===== src/rtl/xor_cksum_pkg.sv =====
// rtl/xor_cksum_pkg.sv - shared state and mode encodings for the xor_cksum engine
package xor_cksum_pkg;

    typedef enum logic [1:0] {
        XC_IDLE  = 2'd0,
        XC_ACCUM = 2'd1,
        XC_DONE  = 2'd2
    } xc_state_e;

    localparam logic XC_MODE_XOR = 1'b0;
    localparam logic XC_MODE_CRC = 1'b1;

endpackage


===== src/rtl/xor_cksum_if.sv =====
// rtl/xor_cksum_if.sv - data-beat and checksum-result handshake bundle for xor_cksum
interface xor_cksum_if #(
    parameter int WIDTH = 16,
    parameter int CNT_W = 8
);
    logic             in_valid;
    logic             in_ready;
    logic [WIDTH-1:0] in_data;
    logic             in_last;
    logic             mode;
    logic             abort;
    logic             out_valid;
    logic             out_ready;
    logic [WIDTH-1:0] out_sum;
    logic [CNT_W-1:0] out_count;
    logic             out_parity;

    modport master (
        output in_valid, in_data, in_last, mode, abort, out_ready,
        input  in_ready, out_valid, out_sum, out_count, out_parity
    );

    modport slave (
        input  in_valid, in_data, in_last, mode, abort, out_ready,
        output in_ready, out_valid, out_sum, out_count, out_parity
    );
endinterface


===== src/rtl/xor_cksum_fold.sv =====
// rtl/xor_cksum_fold.sv - combinational single-word fold: plain XOR or unrolled MSB-first CRC
module xor_cksum_fold
    import xor_cksum_pkg::*;
#(
    parameter int               WIDTH    = 16,
    parameter logic [WIDTH-1:0] CRC_POLY = 16'h1021
) (
    input  logic [WIDTH-1:0] acc,
    input  logic [WIDTH-1:0] data,
    input  logic             mode,
    output logic [WIDTH-1:0] res
);
    logic [WIDTH-1:0] c;

    // One shift-and-conditional-xor step per bit of the word, non-reflected, no final xor.
    always_comb begin
        c = acc ^ data;
        if (mode == XC_MODE_CRC) begin
            for (int i = 0; i < WIDTH; i++) begin
                c = c[WIDTH-1] ? ((c << 1) ^ CRC_POLY) : (c << 1);
            end
        end
        res = c;
    end
endmodule


===== src/rtl/xor_cksum.sv =====
// rtl/xor_cksum.sv - streaming XOR/CRC checksum engine; XOR_CKSUM_PARITY_EN enables out_parity
module xor_cksum
    import xor_cksum_pkg::*;
#(
    parameter int               WIDTH    = 16,
    parameter logic [WIDTH-1:0] CRC_POLY = 16'h1021,
    parameter logic [WIDTH-1:0] INIT     = '0,
    parameter int               CNT_W    = 8
) (
    input logic        clk,
    input logic        rst_n,
    xor_cksum_if.slave bus
);
    xc_state_e        state, state_next;
    logic [WIDTH-1:0] acc;
    logic [CNT_W-1:0] count, count_next;
    logic             mode_q;
    logic             out_valid_q;
    logic [WIDTH-1:0] out_sum_q;
    logic [CNT_W-1:0] out_count_q;
    logic             in_ready;
    logic             beat;
    logic [WIDTH-1:0] fold_acc, fold_res;
    logic             fold_mode;

    assign beat       = bus.in_valid && in_ready;
    // The first beat folds against INIT with the live mode pin; later beats use the latched mode.
    assign fold_acc   = (state == XC_IDLE) ? INIT : acc;
    assign fold_mode  = (state == XC_IDLE) ? bus.mode : mode_q;
    assign count_next = (state == XC_IDLE) ? CNT_W'(1)
                      : ((&count) ? count : count + CNT_W'(1));

    xor_cksum_fold #(
        .WIDTH    (WIDTH),
        .CRC_POLY (CRC_POLY)
    ) u_fold (
        .acc  (fold_acc),
        .data (bus.in_data),
        .mode (fold_mode),
        .res  (fold_res)
    );

    always_ff @(posedge clk or negedge rst_n) begin
        if (!rst_n) state <= XC_IDLE;
        else        state <= state_next;
    end

    always_comb begin
        state_next = state;
        case (state)
            XC_IDLE, XC_ACCUM: begin
                if (bus.abort)  state_next = XC_IDLE;
                else if (beat)  state_next = bus.in_last ? XC_DONE : XC_ACCUM;
            end
            XC_DONE:  if (bus.out_ready) state_next = XC_IDLE;
            default:  state_next = XC_IDLE;
        endcase
    end

    always_comb begin
        in_ready = (state != XC_DONE) && !bus.abort;
    end

    always_ff @(posedge clk or negedge rst_n) begin
        if (!rst_n) begin
            acc         <= INIT;
            count       <= '0;
            mode_q      <= XC_MODE_XOR;
            out_valid_q <= 1'b0;
            out_sum_q   <= '0;
            out_count_q <= '0;
        end else if (state == XC_DONE) begin
            // Abort has no effect here; only the result handshake leaves DONE.
            if (bus.out_ready) begin
                out_valid_q <= 1'b0;
                acc         <= INIT;
                count       <= '0;
            end
        end else if (bus.abort) begin
            acc   <= INIT;
            count <= '0;
        end else if (beat) begin
            acc   <= fold_res;
            count <= count_next;
            if (state == XC_IDLE) mode_q <= bus.mode;
            if (bus.in_last) begin
                out_valid_q <= 1'b1;
                out_sum_q   <= fold_res;
                out_count_q <= count_next;
            end
        end
    end

`ifdef XOR_CKSUM_PARITY_EN
    logic out_parity_q;

    always_ff @(posedge clk or negedge rst_n) begin
        if (!rst_n)                                       out_parity_q <= 1'b0;
        else if (state != XC_DONE && !bus.abort && beat && bus.in_last) out_parity_q <= ^fold_res;
    end

    assign bus.out_parity = out_parity_q;
`else
    assign bus.out_parity = 1'b0;
`endif

    assign bus.in_ready  = in_ready;
    assign bus.out_valid = out_valid_q;
    assign bus.out_sum   = out_sum_q;
    assign bus.out_count = out_count_q;
endmodule


===== src/flat_wrapper.sv =====
// flat-port wrapper written by rule: the top's interface ports become plain ports
module xor_cksum_flat import xor_cksum_pkg::*;
#(
    parameter int               WIDTH    = 16,
    parameter logic [WIDTH-1:0] CRC_POLY = 16'h1021,
    parameter logic [WIDTH-1:0] INIT     = '0,
    parameter int               CNT_W    = 8
)
  (clk, rst_n, bus_in_valid, bus_in_data, bus_in_last, bus_mode, bus_abort, bus_out_ready, bus_in_ready, bus_out_valid, bus_out_sum, bus_out_count, bus_out_parity);
  xor_cksum_if #(.WIDTH(WIDTH), .CNT_W(CNT_W)) bus_i ();
  input logic clk;
  input logic rst_n;
  input wire logic [$bits(bus_i.in_valid)-1:0] bus_in_valid;
  input wire logic [$bits(bus_i.in_data)-1:0] bus_in_data;
  input wire logic [$bits(bus_i.in_last)-1:0] bus_in_last;
  input wire logic [$bits(bus_i.mode)-1:0] bus_mode;
  input wire logic [$bits(bus_i.abort)-1:0] bus_abort;
  input wire logic [$bits(bus_i.out_ready)-1:0] bus_out_ready;
  output wire logic [$bits(bus_i.in_ready)-1:0] bus_in_ready;
  output wire logic [$bits(bus_i.out_valid)-1:0] bus_out_valid;
  output wire logic [$bits(bus_i.out_sum)-1:0] bus_out_sum;
  output wire logic [$bits(bus_i.out_count)-1:0] bus_out_count;
  output wire logic [$bits(bus_i.out_parity)-1:0] bus_out_parity;
  assign bus_i.in_valid = bus_in_valid;
  assign bus_i.in_data = bus_in_data;
  assign bus_i.in_last = bus_in_last;
  assign bus_i.mode = bus_mode;
  assign bus_i.abort = bus_abort;
  assign bus_i.out_ready = bus_out_ready;
  assign bus_in_ready = bus_i.in_ready;
  assign bus_out_valid = bus_i.out_valid;
  assign bus_out_sum = bus_i.out_sum;
  assign bus_out_count = bus_i.out_count;
  assign bus_out_parity = bus_i.out_parity;
  xor_cksum #(.WIDTH(WIDTH), .CRC_POLY(CRC_POLY), .INIT(INIT), .CNT_W(CNT_W)) u_core (.clk(clk), .rst_n(rst_n), .bus(bus_i));
endmodule

===== config.mk =====
export PLATFORM = ihp-sg13g2
export DESIGN_NAME = xor_cksum_flat
export DESIGN_NICKNAME = d
export VERILOG_FILES = /design/src/rtl/xor_cksum_pkg.sv /design/src/rtl/xor_cksum_if.sv /design/src/rtl/xor_cksum_fold.sv /design/src/rtl/xor_cksum.sv /design/src/flat_wrapper.sv
export SDC_FILE = /design/constraint.sdc
export NUM_CORES = 1
export LEC_CHECK = 0
export BUFFER_PORTS_ARGS = -buffer_cell sg13g2_buf_2
export CAP_MARGIN = 20
export CELL_PAD_IN_SITES_DETAIL_PLACEMENT = 1
export CELL_PAD_IN_SITES_GLOBAL_PLACEMENT = 1
export CORE_MARGIN = 17
export CORE_UTILIZATION = 49
export DETAILED_ROUTE_END_ITERATION = 10
export PLACE_DENSITY_LB_ADDON = 0.1
export SLEW_MARGIN = 20
export SYNTH_ARGS = -nofsm -noshare
export SYNTH_HDL_FRONTEND = slang
export SYNTH_HIERARCHICAL = 1
export SYNTH_SLANG_ARGS = --single-unit

===== constraint.sdc =====
create_clock -name clk -period 3.46 [get_ports clk]
set_input_delay 0 -clock clk [delete_from_list [all_inputs] [get_ports clk]]
set_output_delay 0 -clock clk [all_outputs]
set_load 0.005 [all_outputs]

== Word level (Yosys, flattened, before mapping) ==
Index checks and enable logic that the tools add are counted.
Cells by class
  multiplexer cells: 39
  bitwise operators: 19
  reductions and logical operators: 14
  $add $sub $neg: 1
  eq/ne operators: 6
Operators by type and width (count)
  $mux 13: 16
  $mux 16: 6
  $mux 8: 6
  $not 3->3: 16
  $xor 16x16->16: 1
  $add 8x1->8 const B: 1
  $mux 2: 4
  $reduce_and 4->1: 2
  $reduce_and 8->1: 1
  $mux 1: 6
  $ne 2x2->1 const B: 2
  $pmux 2 s2: 1
  $reduce_and 2->1: 2
  $reduce_bool 2->1: 2
  $ne 3x2->1 const B: 1
  $reduce_and 3->1: 1
  $reduce_bool 3->1: 1
  $eq 2x1->1 const B: 1
  $eq 2x2->1 const B: 1
  $logic_and 1x1->1: 2
  $logic_not 2->1: 1
  $ne 2x1->1 const B: 1
  $not 1->1: 2
  $reduce_or 2->1: 1
  $logic_not 1->1: 1
Storage, ports and cells
  register bits after elaboration: 52

== Depth between registers and ports, before layout ==
Gate-level depths: netlist of the first run.
  depth after elaboration: 39
  depth in mapped cells: 12
  mapped depth without buffers: 11

== Modules after synthesis ==
Netlist of the first run, hierarchy kept.
By module, submodules not included
  xor_cksum: seq. area each 2547.4 µm², cells an instance 224, area an instance 4212.4 µm², times used 1
  xor_cksum_fold: seq. area each 0.0 µm², cells an instance 82, area an instance 1063.2 µm², times used 1

== Worst setup path before layout of the first run ==
OpenSTA, ideal clock, no wires.
  path kind: register -> register
  start point: register u_core.state[0]
  end point: register u_core.out_sum_q[12] (netlist: u_core/bus.out_sum[12])
  cell stages (with the launch flop): 12
  setup time: 0.122 ns
  path buffers: 1
  arrival time: 1.677 ns
  path slack: 1.661 ns
  required time: 3.338 ns
  path through: dfrbpq_1 -> nor2_2 -> buf_1 -> nor2b_1 -> xnor2_1 -> xnor2_1 -> xnor2_1 -> xnor2_1 -> xnor2_1 -> nand2_1 -> xor2_1 -> mux2_1
Between the ends
  cells in the longest elaborated chain, start to end: 19
RTL lines
  from (decl): line xor_cksum.sv:14  | xc_state_e state, state_next;
  from (signal assigned): line xor_cksum.sv:45  | else state <= state_next;
  $logic_not 2->1 (*): line xor_cksum.sv:28  | assign fold_acc = (state == XC_IDLE) ? INIT : acc;
  $mux 16 (*): line xor_cksum.sv:28
  net u_core.fold_acc[12]: line xor_cksum.sv:23  | logic [WIDTH-1:0] fold_acc, fold_res;
  $xor 16x16->16 (*): line xor_cksum_fold.sv:17  | c = acc ^ data;
  $mux 13 (5 in a row): line xor_cksum_fold.sv:20  | c = c[WIDTH-1] ? ((c << 1) ^ CRC_POLY) : (c << 1);
  $not 3->3 (no source line)
  $mux 13 (7 in a row): line xor_cksum_fold.sv:20
  $not 3->3 (no source line)
  $mux 13: line xor_cksum_fold.sv:20
  $mux 16 (*): line xor_cksum_fold.sv:18  | if (mode == XC_MODE_CRC) begin
  net u_core.fold_res[12]: line xor_cksum.sv:23
  to (signal assigned): line xor_cksum.sv:88  | out_sum_q <= fold_res;
  to (decl): line xor_cksum.sv:19  | logic [WIDTH-1:0] out_sum_q;
Mark *: on every way through the listed nets, which the timed path passes. The rest lies on a longest branch.
A chain may end at the register's enable or synchronous reset.

== Worst setup path after layout of the first run ==
  start point: register u_core.state[0]
  end point: register u_core.acc[8]
RTL lines
  $logic_not 2->1: line xor_cksum.sv:28
  $mux 16: line xor_cksum.sv:28
  net u_core.fold_acc[15]: line xor_cksum.sv:23
  $xor 16x16->16: line xor_cksum_fold.sv:17
  $mux 13 (7 in a row): line xor_cksum_fold.sv:20
  $mux 16: line xor_cksum_fold.sv:18
  net u_core.fold_res[8]: line xor_cksum.sv:23
  $mux 16: line xor_cksum.sv:82  | end else if (beat) begin
  $mux 16: line xor_cksum.sv:79  | end else if (bus.abort) begin
  $mux 16: line xor_cksum.sv:72  | end else if (state == XC_DONE) begin
  to (signal assigned): line xor_cksum.sv:83  | acc <= fold_res;
  to (decl): line xor_cksum.sv:15  | logic [WIDTH-1:0] acc;
The timed path passes the listed nets, and every way through them passes these cells. The select of a mux whose other input is x is not followed.

==> results.yml, run 1 <==
sta:
  maxSlewHeadroom: 0.843
  whs_ns: 0.0233
  setup_slack_ns: 1.35
  drv_fanout: 0
  rsz0062_at_grt: "false"
  finalCritPeriodShare: 0.611
  drv_slew: 0
  final_hold_viol_count: 0
  skew_ns: 0.0100
  fin_setup_tns_ns: 0
  max_freq_mhz: 473
  period_minus_slack_ns: 2.11
  tightest_slew_ns: 0.395
  setup_viol: 0
pwr:
  finalPower_mw: 1.78
  leakage_nw: 261
  powerDensity_nw_per_um2: 300
  ir_drop_mv: 4.19
critical_path:
  startpoint: "u_core/state[0]"
  rrSetupSlack_ns: 1.35
  required_ns: 3.59
  rr_startpoint: "u_core/state[0]"
  cp_data_arrival_time_ns: 2.24
  cp_slowest_stage_delay_ns: 0.25
  crit_path_end_kind: "flip-flop"
  path_class: "reg -> reg"
  crit_top_cell: "xnor2_1"
  crit_path_start_kind: "flip-flop"
  crit_slowest_cell: "xnor2_1"
  crit_chain: "nor2_2, buf_1, nor2b_1, xnor2_1, xnor2_1, xnor2_1, xnor2_1, xnor2_1, nand2_1, xnor2_1, a22oi_1, inv_1"
  cp_max_fo: 7
place:
  place_area_um2: 5730
  port_buffers: 48
  dp_slack_ns: 1.36
  gp_congestion: 0.504
  hpwl_mm: 7.91
  placed_cells: 361
synthesis:
  synth.avg_cell_area_um2: 17.2
  synth_fp_nets: 329
  ys_seq_area_frac: 0.483
  ys.flop_type: "dfrbpq_1"
  yosys_warnings: 5
  netlist_instances: 306
  synth_seq_cells: 52
  synth_top_area_frac: 0.483
  synth_largest_area_cell: "dfrbpq_1"
  synth_cell_types: 28
  netlist_area_um2: 5280
  synth_area_leaders: "dfrbpq_1 48%, xnor2_1 12%, mux2_1 6.5%, xor2_1 5.2%, a22oi_1 3.5%"
clock_network:
  clk_path_buf_depth: 2
  clk_latency_ns: 0.24
  cts_made_buffers: 9
  cts.sinks: 52
  cts_setup_buffers: 0
  cts_hold_buf: 3
  h-tree-depth: 3
  cts_tree: "built"
  cts_resized: 0
  cts-root-buf: "buf_4"
  clk_pin_slew_ns: 0.06
final_layout:
  diodes: 0
  fin_cells: 378
  final_util: 0.586
  syn_to_final_growth_pct: 12.7
  design_area_um2: 5940
  layout.nets: 399
  fill_cells: 658
  layout-drive-gt1-share: 0.156
worst_hold_path:
  worstHoldStart: "bus_in_last"
  hp-class: "in -> reg"
drt:
  drc: 0
  first_pass_iters: 4
  antenna_left: 0
  drt_iter0_drc: 78
  num_vias: 2259
  viasPerCell: 5.98
  wire_per_inst_um: 26.3
  routed_wl_mm: 9.93
die:
  boundaryPins: 50
  n_tap_cell: 0
  row_count: 26
  die_h_um: 138
  fp.dieW_um: 138
  start_util: 0.520
  die-area_um2: 19000
  coreArea_um2: 10100
global_route:
  grt_pass1_wl_mm: 16.4
  grt_pass1_vias: 2593
  grt_max_degree: 9
  antenna_found_initial: 0
  overflow: 0
  track_usage: 0.0758
run_status:
  status: "finished clean"
flow_run:
  maxCapViolCount: 0
[worst max-delay path, delay by kind of cell, from the launching register on]
kind | cells | cell delay (ns)
XOR/XNOR | 6 | 1.18
AND/OR/NAND/NOR | 3 | 0.26
flip-flops | 1 | 0.23
buffers and inverters | 2 | 0.23
AO/OA/AOI/OAI | 1 | 0.11
[Yosys cell counts (all sizes together) (5+ instances only)]
cell type / instances
dfrbpq: 52
xnor2: 43
inv: 27
nand2: 24
mux2: 19
nor2b: 19
o21ai: 19
xor2: 19
a22oi: 17
buf: 14
nor2: 14
a21oi: 12
nor3: 7
nand3: 5
[power by group]
part           internal (mW)  switching, mW
Clock                 0.0996          0.136
Combinational          0.253          0.240
Sequential              1.00         0.0479
[final cells by class]
type	instances	area, um^2	share of cell area
Clock buffer	9	131	0.0220
Clock inverter	4	21.8	0.00366
Inverter	27	147	0.0247
Multi-Input combinational cell	212	2440	0.410
Sequential cell	52	2550	0.429
Tie cell	1	7.26	0.00122
Timing Repair Buffer	73	653	0.110
[state kept, by name (all words and copies together), names as in the netlist]
register,flops
u_core/bus.out_valid,1
u_core/bus.out_sum,16
u_core/count,8
u_core/state,2
u_core/mode_q,1
u_core/bus.out_count,8
u_core/acc,16
[kinds of logic after synthesis]
kind of cell    share of synthesized area
compound gates                     0.0955
mux                                0.0653
xor+xnor                            0.171
simple gates                        0.130
buf+inv                            0.0540
flops                               0.483
other cells                       0.00138
[metal layers]
layer,GRT usage,wire length (um),share of wire
Metal5,0,0,0
Metal4,0,149,0.015
Metal3,0.130,4890,0.49
Metal2,0.180,4890,0.49
[worst paths after layout]
kind | to | cells past startpoint
min in group asynchronous | u_core/bus.out_valid | 2
setup reg to reg | u_core/acc[8] | 12
hold reg to reg | u_core/bus.out_count[4] | 2
max in group asynchronous | u_core/acc[14] | 4
hold / removal | u_core/state[0] | 4
setup / recovery | u_core/acc[8] | 12
[cell usage in the layout, fill, tap and decap left out]
master | Yosys | layout
o21ai_1 | 19 | 19
nand3b_1 | 2 | 2
buf_4 | 1 | 9
xor2_1 | 19 | 19
nor2_1 | 13 | 13
inv_1 | 27 | 31
nor4_1 | 1 | 1
nand4_1 | 1 | 1
nor3_1 | 6 | 6
and2_1 | 3 | 3
buf_1 | 5 | 21
a21oi_1 | 12 | 12
nor3_2 | 1 | 1
a22oi_1 | 17 | 17
dlygate4sd3_1 | 0 | 4
and4_1 | 1 | 1
and3_1 | 1 | 1
nand2b_1 | 2 | 2
a21o_1 | 3 | 3
nor2b_1 | 19 | 19
nand3_1 | 5 | 5
tielo | 1 | 1
mux2_1 | 19 | 19
dfrbpq_1 | 52 | 52
nor2_2 | 1 | 1
nand2_1 | 24 | 24
xnor2_1 | 43 | 43
buf_2 | 7 | 48
(Power assumes the default switching activity.)
==> inputs of run 2 (changes only) <==
--- a/config.mk
+++ b/config.mk
@@ -10,7 +10,7 @@
 export CELL_PAD_IN_SITES_DETAIL_PLACEMENT = 1
 export CELL_PAD_IN_SITES_GLOBAL_PLACEMENT = 1
 export CORE_MARGIN = 17
-export CORE_UTILIZATION = 49
+export CORE_UTILIZATION = 41
 export DETAILED_ROUTE_END_ITERATION = 10
 export PLACE_DENSITY_LB_ADDON = 0.1
 export SLEW_MARGIN = 20
==> constraint.sdc (replaced) <==
create_clock -name clk -period 1.8 [get_ports clk]
set_input_delay 0 -clock clk [delete_from_list [all_inputs] [get_ports clk]]
set_output_delay 0 -clock clk [all_outputs]
set_load 0.005 [all_outputs]
==> run 2 against run 1 <==
Net effect:
- global-route usage down 0.71 points
- clock skew shrank 0.0036 ns
- routed wire length up 7.0%
- critical path depth unchanged
- die area up 15%
- sequential share of layout area is 1.8 points lower
- worst hold slack got worse by 0.0080 ns
==> results.yml, run 2 (synthesized netlist as in run 1, its figures left out) <==
sta:
  max_freq_mhz: 578
  period_minus_slack_ns: 1.73
  finalCritPeriodShare: 0.961
  drv_slew: 0
  rsz0062_at_grt: "true"
  maxSlewHeadroom: 0.846
  fin_setup_tns_ns: 0
  skew_ns: 0.00644
  drv_fanout: 0
  setup_viol: 0
  tightest_slew_ns: 0.386
  final_hold_viol_count: 0
critical_path:
  cp_max_fo: 8
  crit_path_start_kind: "flip-flop"
  rrSetupSlack_ns: 0.07
  cp_slowest_stage_delay_ns: 0.20
  cp-endpoint: "u_core/acc[12]"
  required_ns: 1.92
  crit_top_cell: "xnor2_1"
  crit_buf_inv: 2
  crit_path_end_kind: "flip-flop"
  worstRegToRegCells: 12
  path_class: "reg -> reg"
  crit_slowest_cell: "dfrbpq_2"
  crit_chain: "nor2_2, buf_8, nor2b_2, xnor2_1, xnor2_1, xnor2_1, xnor2_1, xnor2_1, nand2_1, xor2_1, a22oi_1, inv_1"
  rr_startpoint: "u_core/state[1]"
  cp_data_arrival_time_ns: 1.85
  cp.depth: 12
  crit_family: "XOR/XNOR gates"
  r2r_end: "u_core/acc[12]"
  startpoint: "u_core/state[1]"
drt:
  first_pass_iters: 4
  routed_wl_mm: 10.6
  drt_iter0_drc: 125
  viasPerCell: 5.67
  drc: 0
  dr_wl_metal3_mm: 5.14
  wire_per_inst_um: 26.2
  drt-metal2-wl_mm: 5.48
  antenna_left: 0
  num_vias: 2302
  wl_metal4_um: 6
die:
  fp.dieW_um: 147
  boundaryPins: 50
  die_h_um: 147
  n_tap_cell: 0
  die-area_um2: 21700
  start_util: 0.427
  coreArea_um2: 12400
  row_count: 29
global_route:
  busiest_layer: "Metal2"
  antenna_found_initial: 0
  grtUsagemetal4: 0
  use_metal3: 0.117
  overflow: 0
  use_metal2: 0.163
  grt_pass1_wl_mm: 16.8
  grt_max_degree: 9
  track_usage: 0.0688
  grt_pass1_vias: 2615
pwr:
  combPwrFrac: 0.297
  p_switching_uw: 839
  p_int_mw: 2.68
  p_clk_frac: 0.128
  netSwitchingFraction: 0.239
  powerDensity_nw_per_um2: 566
  pwr-share-seq: 0.574
  finalPower_mw: 3.52
  ir_drop_mv: 6.61
  leakage_nw: 376
worst_hold_path:
  hp-class: "in -> async"
final_layout:
  final_util: 0.503
  layout_common_cells: "54 x buf_2, 50 x dfrbpq_1, 43 x xnor2_1"
  layout-drive-gt1-share: 0.182
  diodes: 0
  multiInputGateArea_um2: 2450
  syn_to_final_growth_pct: 17.8
  layout_commonest_cell: "buf_2"
  layout.nets: 427
  regArea_um2: 2550
  fill_cells: 867
clock_network:
  cts-root-buf: "buf_4"
  cts_made_buffers: 9
  clk_path_buf_depth: 2
  h-tree-depth: 3
  clk_pin_slew_ns: 0.05
  cts_tree: "built"
  clk_latency_ns: 0.24
  cts.sinks: 52
run_status:
  status: "finished clean"
place:
  hpwl_mm: 8.29
  gp_congestion: 0.488
  port_buffers: 48
flow_run:
  maxCapViolCount: 0
==> run 2: routing by layer <==
metal / up-vias / share of wire
Metal4: 0 / 0.00056
Metal1: 1240 / -
Metal3: 6 / 0.48
Metal2: 1056 / 0.52
Metal5: - / 0
==> run 2: timing repair <==
item,CTS,global route
hold endpoints to repair,3,0
pin swaps,1,15
hold buffers,4,0
setup endpoints to repair,3,29
setup buffers,2,13
resized for setup,1,11
==> run 2: metrics by stage <==
step | setup slack (ns) | instances | hold WS (ns) | area (um^2)
floorplan | 0.000594 | 306 | 0.0250 | 5280
detailed placement | 0.0100 | 374 | 0.162 | 5840
finish | 0.0701 | 406 | 0.0153 | 6220
global route | -0.0449 | 406 | 0.00524 | 6220
global placement | 0.0893 | 374 | 0.156 | 5840
CTS | 0.00193 | 393 | 0.0101 | 6070
==> run 2: how the worst min path moves through the flow <==
stage	start	end	depth (start not counted)
5_1_grt	rst_n	u_core/bus.out_valid	1
2_1_floorplan	bus_abort	bus_in_ready	1
4_1_cts	rst_n	u_core/state[0]	1
3_3_place_gp	bus_out_ready	u_core/state[1]	2
6_report	rst_n	u_core/state[0]	1
3_5_place_dp	bus_out_ready	u_core/state[1]	2
==> run 2: area by class of cell <==
class,instances,area share
flip-flops and latches,52,0.410
multi-input cells,212,0.394
repair buffers,101,0.146
inverters,27,0.0236
clock buffers,9,0.0210
clock inverters,4,0.00350
tie cells,1,0.00117
==> run 2: power groups by stage <==
stage / clock (mW) / sequential (mW) / combinational [mW]
after global placement: 0 / 2.04 / 0.965
after detailed placement: 0 / 2.05 / 0.977
after CTS: 0.473 / 2.02 / 1.01
after floorplan: 0 / 2.03 / 0.635
final: 0.452 / 2.02 / 1.05
after global routing: 0.508 / 2.04 / 1.16
==> inputs of run 3 (changes only) <==
--- a/config.mk
+++ b/config.mk
@@ -12,6 +12,7 @@
 export CORE_MARGIN = 17
 export CORE_UTILIZATION = 41
 export DETAILED_ROUTE_END_ITERATION = 10
+export HOLD_SLACK_MARGIN = 0.02
 export PLACE_DENSITY_LB_ADDON = 0.1
 export SLEW_MARGIN = 20
 export SYNTH_ARGS = -nofsm -noshare
==> run 3 against run 2 <==
Net effect:
- first-iteration DRC count is 12% higher
- count of clock-buffer cells in the layout stayed put
- register-to-register slack hardly changed
- fmax hardly changed
- final cell count is 0.25% higher
==> results.yml, run 3 (synthesized netlist as in run 1, its figures left out) <==
flow_run:
  maxCapViolCount: 0
final_layout:
  layout_common_cells: "54 x buf_2, 50 x dfrbpq_1, 43 x xnor2_1"
  layout-drive-gt1-share: 0.182
  layout.nets: 428
  layout_commonest_cell: "buf_2"
  final_util: 0.504
  diodes: 0
  syn_to_final_growth_pct: 18.1
place:
  gp_congestion: 0.488
  port_buffers: 48
  hpwl_mm: 8.29
  dp_slack_ns: 0.0100
global_route:
  overflow: 0
  antenna_found_initial: 0
  grt_pass1_vias: 2620
  grt_max_degree: 9
  track_usage: 0.0688
  grt_pass1_wl_mm: 16.8
die:
  die-area_um2: 21700
  coreArea_um2: 12400
  row_count: 29
  boundaryPins: 50
  start_util: 0.427
  n_tap_cell: 0
  fp.dieW_um: 147
  die_h_um: 147
pwr:
  powerDensity_nw_per_um2: 564
  finalPower_mw: 3.52
  ir_drop_mv: 6.62
  leakage_nw: 375
critical_path:
  crit_path_end_kind: "flip-flop"
  crit_slowest_cell: "dfrbpq_2"
  crit_chain: "nor2_2, buf_8, nor2b_2, xnor2_1, xnor2_1, xnor2_1, xnor2_1, xnor2_1, nand2_1, xor2_1, a22oi_1, inv_1"
  crit_buf_inv: 2
  cp_data_arrival_time_ns: 1.85
  crit_family: "XOR/XNOR gates"
  crit_top_cell: "xnor2_1"
  cp_slowest_stage_delay_ns: 0.20
  path_class: "reg -> reg"
  crit_path_start_kind: "flip-flop"
  cp_max_fo: 8
  required_ns: 1.92
  rrSetupSlack_ns: 0.07
clock_network:
  clk_pin_slew_ns: 0.05
  cts.sinks: 52
  cts-root-buf: "buf_4"
  clk_path_buf_depth: 2
  h-tree-depth: 3
  clk_latency_ns: 0.24
  cts_made_buffers: 9
  cts_tree: "built"
drt:
  dr_wl_metal3_mm: 5.13
  drt_iter0_drc: 140
  drc: 0
  first_pass_iters: 4
  wire_per_inst_um: 26.1
  drt-metal2-wl_mm: 5.47
  routed_wl_mm: 10.6
  num_vias: 2301
  viasPerCell: 5.65
  antenna_left: 0
  wl_metal4_um: 6
sta:
  period_minus_slack_ns: 1.73
  fin_setup_tns_ns: 0
  drv_fanout: 0
  drv_slew: 0
  final_hold_viol_count: 0
  whs_ns: 0.0746
  skew_ns: 0.00646
  max_freq_mhz: 578
  setup_viol: 0
  rsz0062_at_grt: "true"
  setup_slack_ns: 0.0702
  finalCritPeriodShare: 0.961
  maxSlewHeadroom: 0.846
  tightest_slew_ns: 0.386
run_status:
  status: "finished clean"
worst_hold_path:
  hp-class: "in -> reg"
## run 3: changes by cell type in the layout (fill, tap and decap cells not counted)
cell	delta
dlygate4sd3_1	+1
## run 3: repair_timing
item | 4_1_cts | 5_1_grt
pin swaps | 1 | 15
resized for setup | 1 | 11
hold buffers | 5 | 0
setup buffers | 2 | 13
hold endpoints to repair | 9 | 0
setup endpoints to repair | 3 | 29
## run 3: worst paths after layout
| check | start | end | cells after the start |
|---|---|---|---|
| max in group asynchronous | rst_n | u_core/acc[0] | 4 |
| max | u_core/state[1] | u_core/acc[12] | 12 |
| min in group asynchronous | rst_n | u_core/state[0] | 2 |
| max reg2reg | u_core/state[1] | u_core/acc[12] | 12 |
| min reg2reg | u_core/bus.out_count[4] | u_core/bus.out_count[4] | 2 |
| min | bus_in_valid | u_core/count[7] | 3 |
## run 3: worst register-to-register path: stages (launching register included)
cell and delay, ns:
dfrbpq_2 0.20, nor2_2 0.14, buf_8 0.13, nor2b_2 0.03, xnor2_1 0.13, xnor2_1 0.14, xnor2_1 0.14, xnor2_1 0.19
xnor2_1 0.14, nand2_1 0.09, xor2_1 0.13, a22oi_1 0.10, inv_1 0.05
## run 3: layer usage
metal / part of all wire / GRT usage / vias up
Metal1: - / - / 1242
Metal4: 0.00057 / 0 / 0
Metal2: 0.52 / 0.163 / 1053
Metal3: 0.48 / 0.117 / 6
Metal5: 0 / 0 / -
## run 3: area by class of cell
type	instances	area, um^2
tie cells	1	7.26
multi-input cells	212	2450
repair buffers	102	924
clock inverters	4	21.8
flip-flops and latches	52	2550
clock buffers	9	131
inverters	27	147
fillers	864	6130
## run 3: report_power, final
part / internal, mW / switching, mW
sequential: 1.93 / 0.0885
clock: 0.191 / 0.260
combinational: 0.556 / 0.490
total: 2.68 / 0.838
## run 3: stage by stage
stage,area [um^2],std cells
floorplan,5280,306
CTS,6090,394
finish,6230,407
detailed placement,5840,374
global placement,5840,374
global route,6230,407
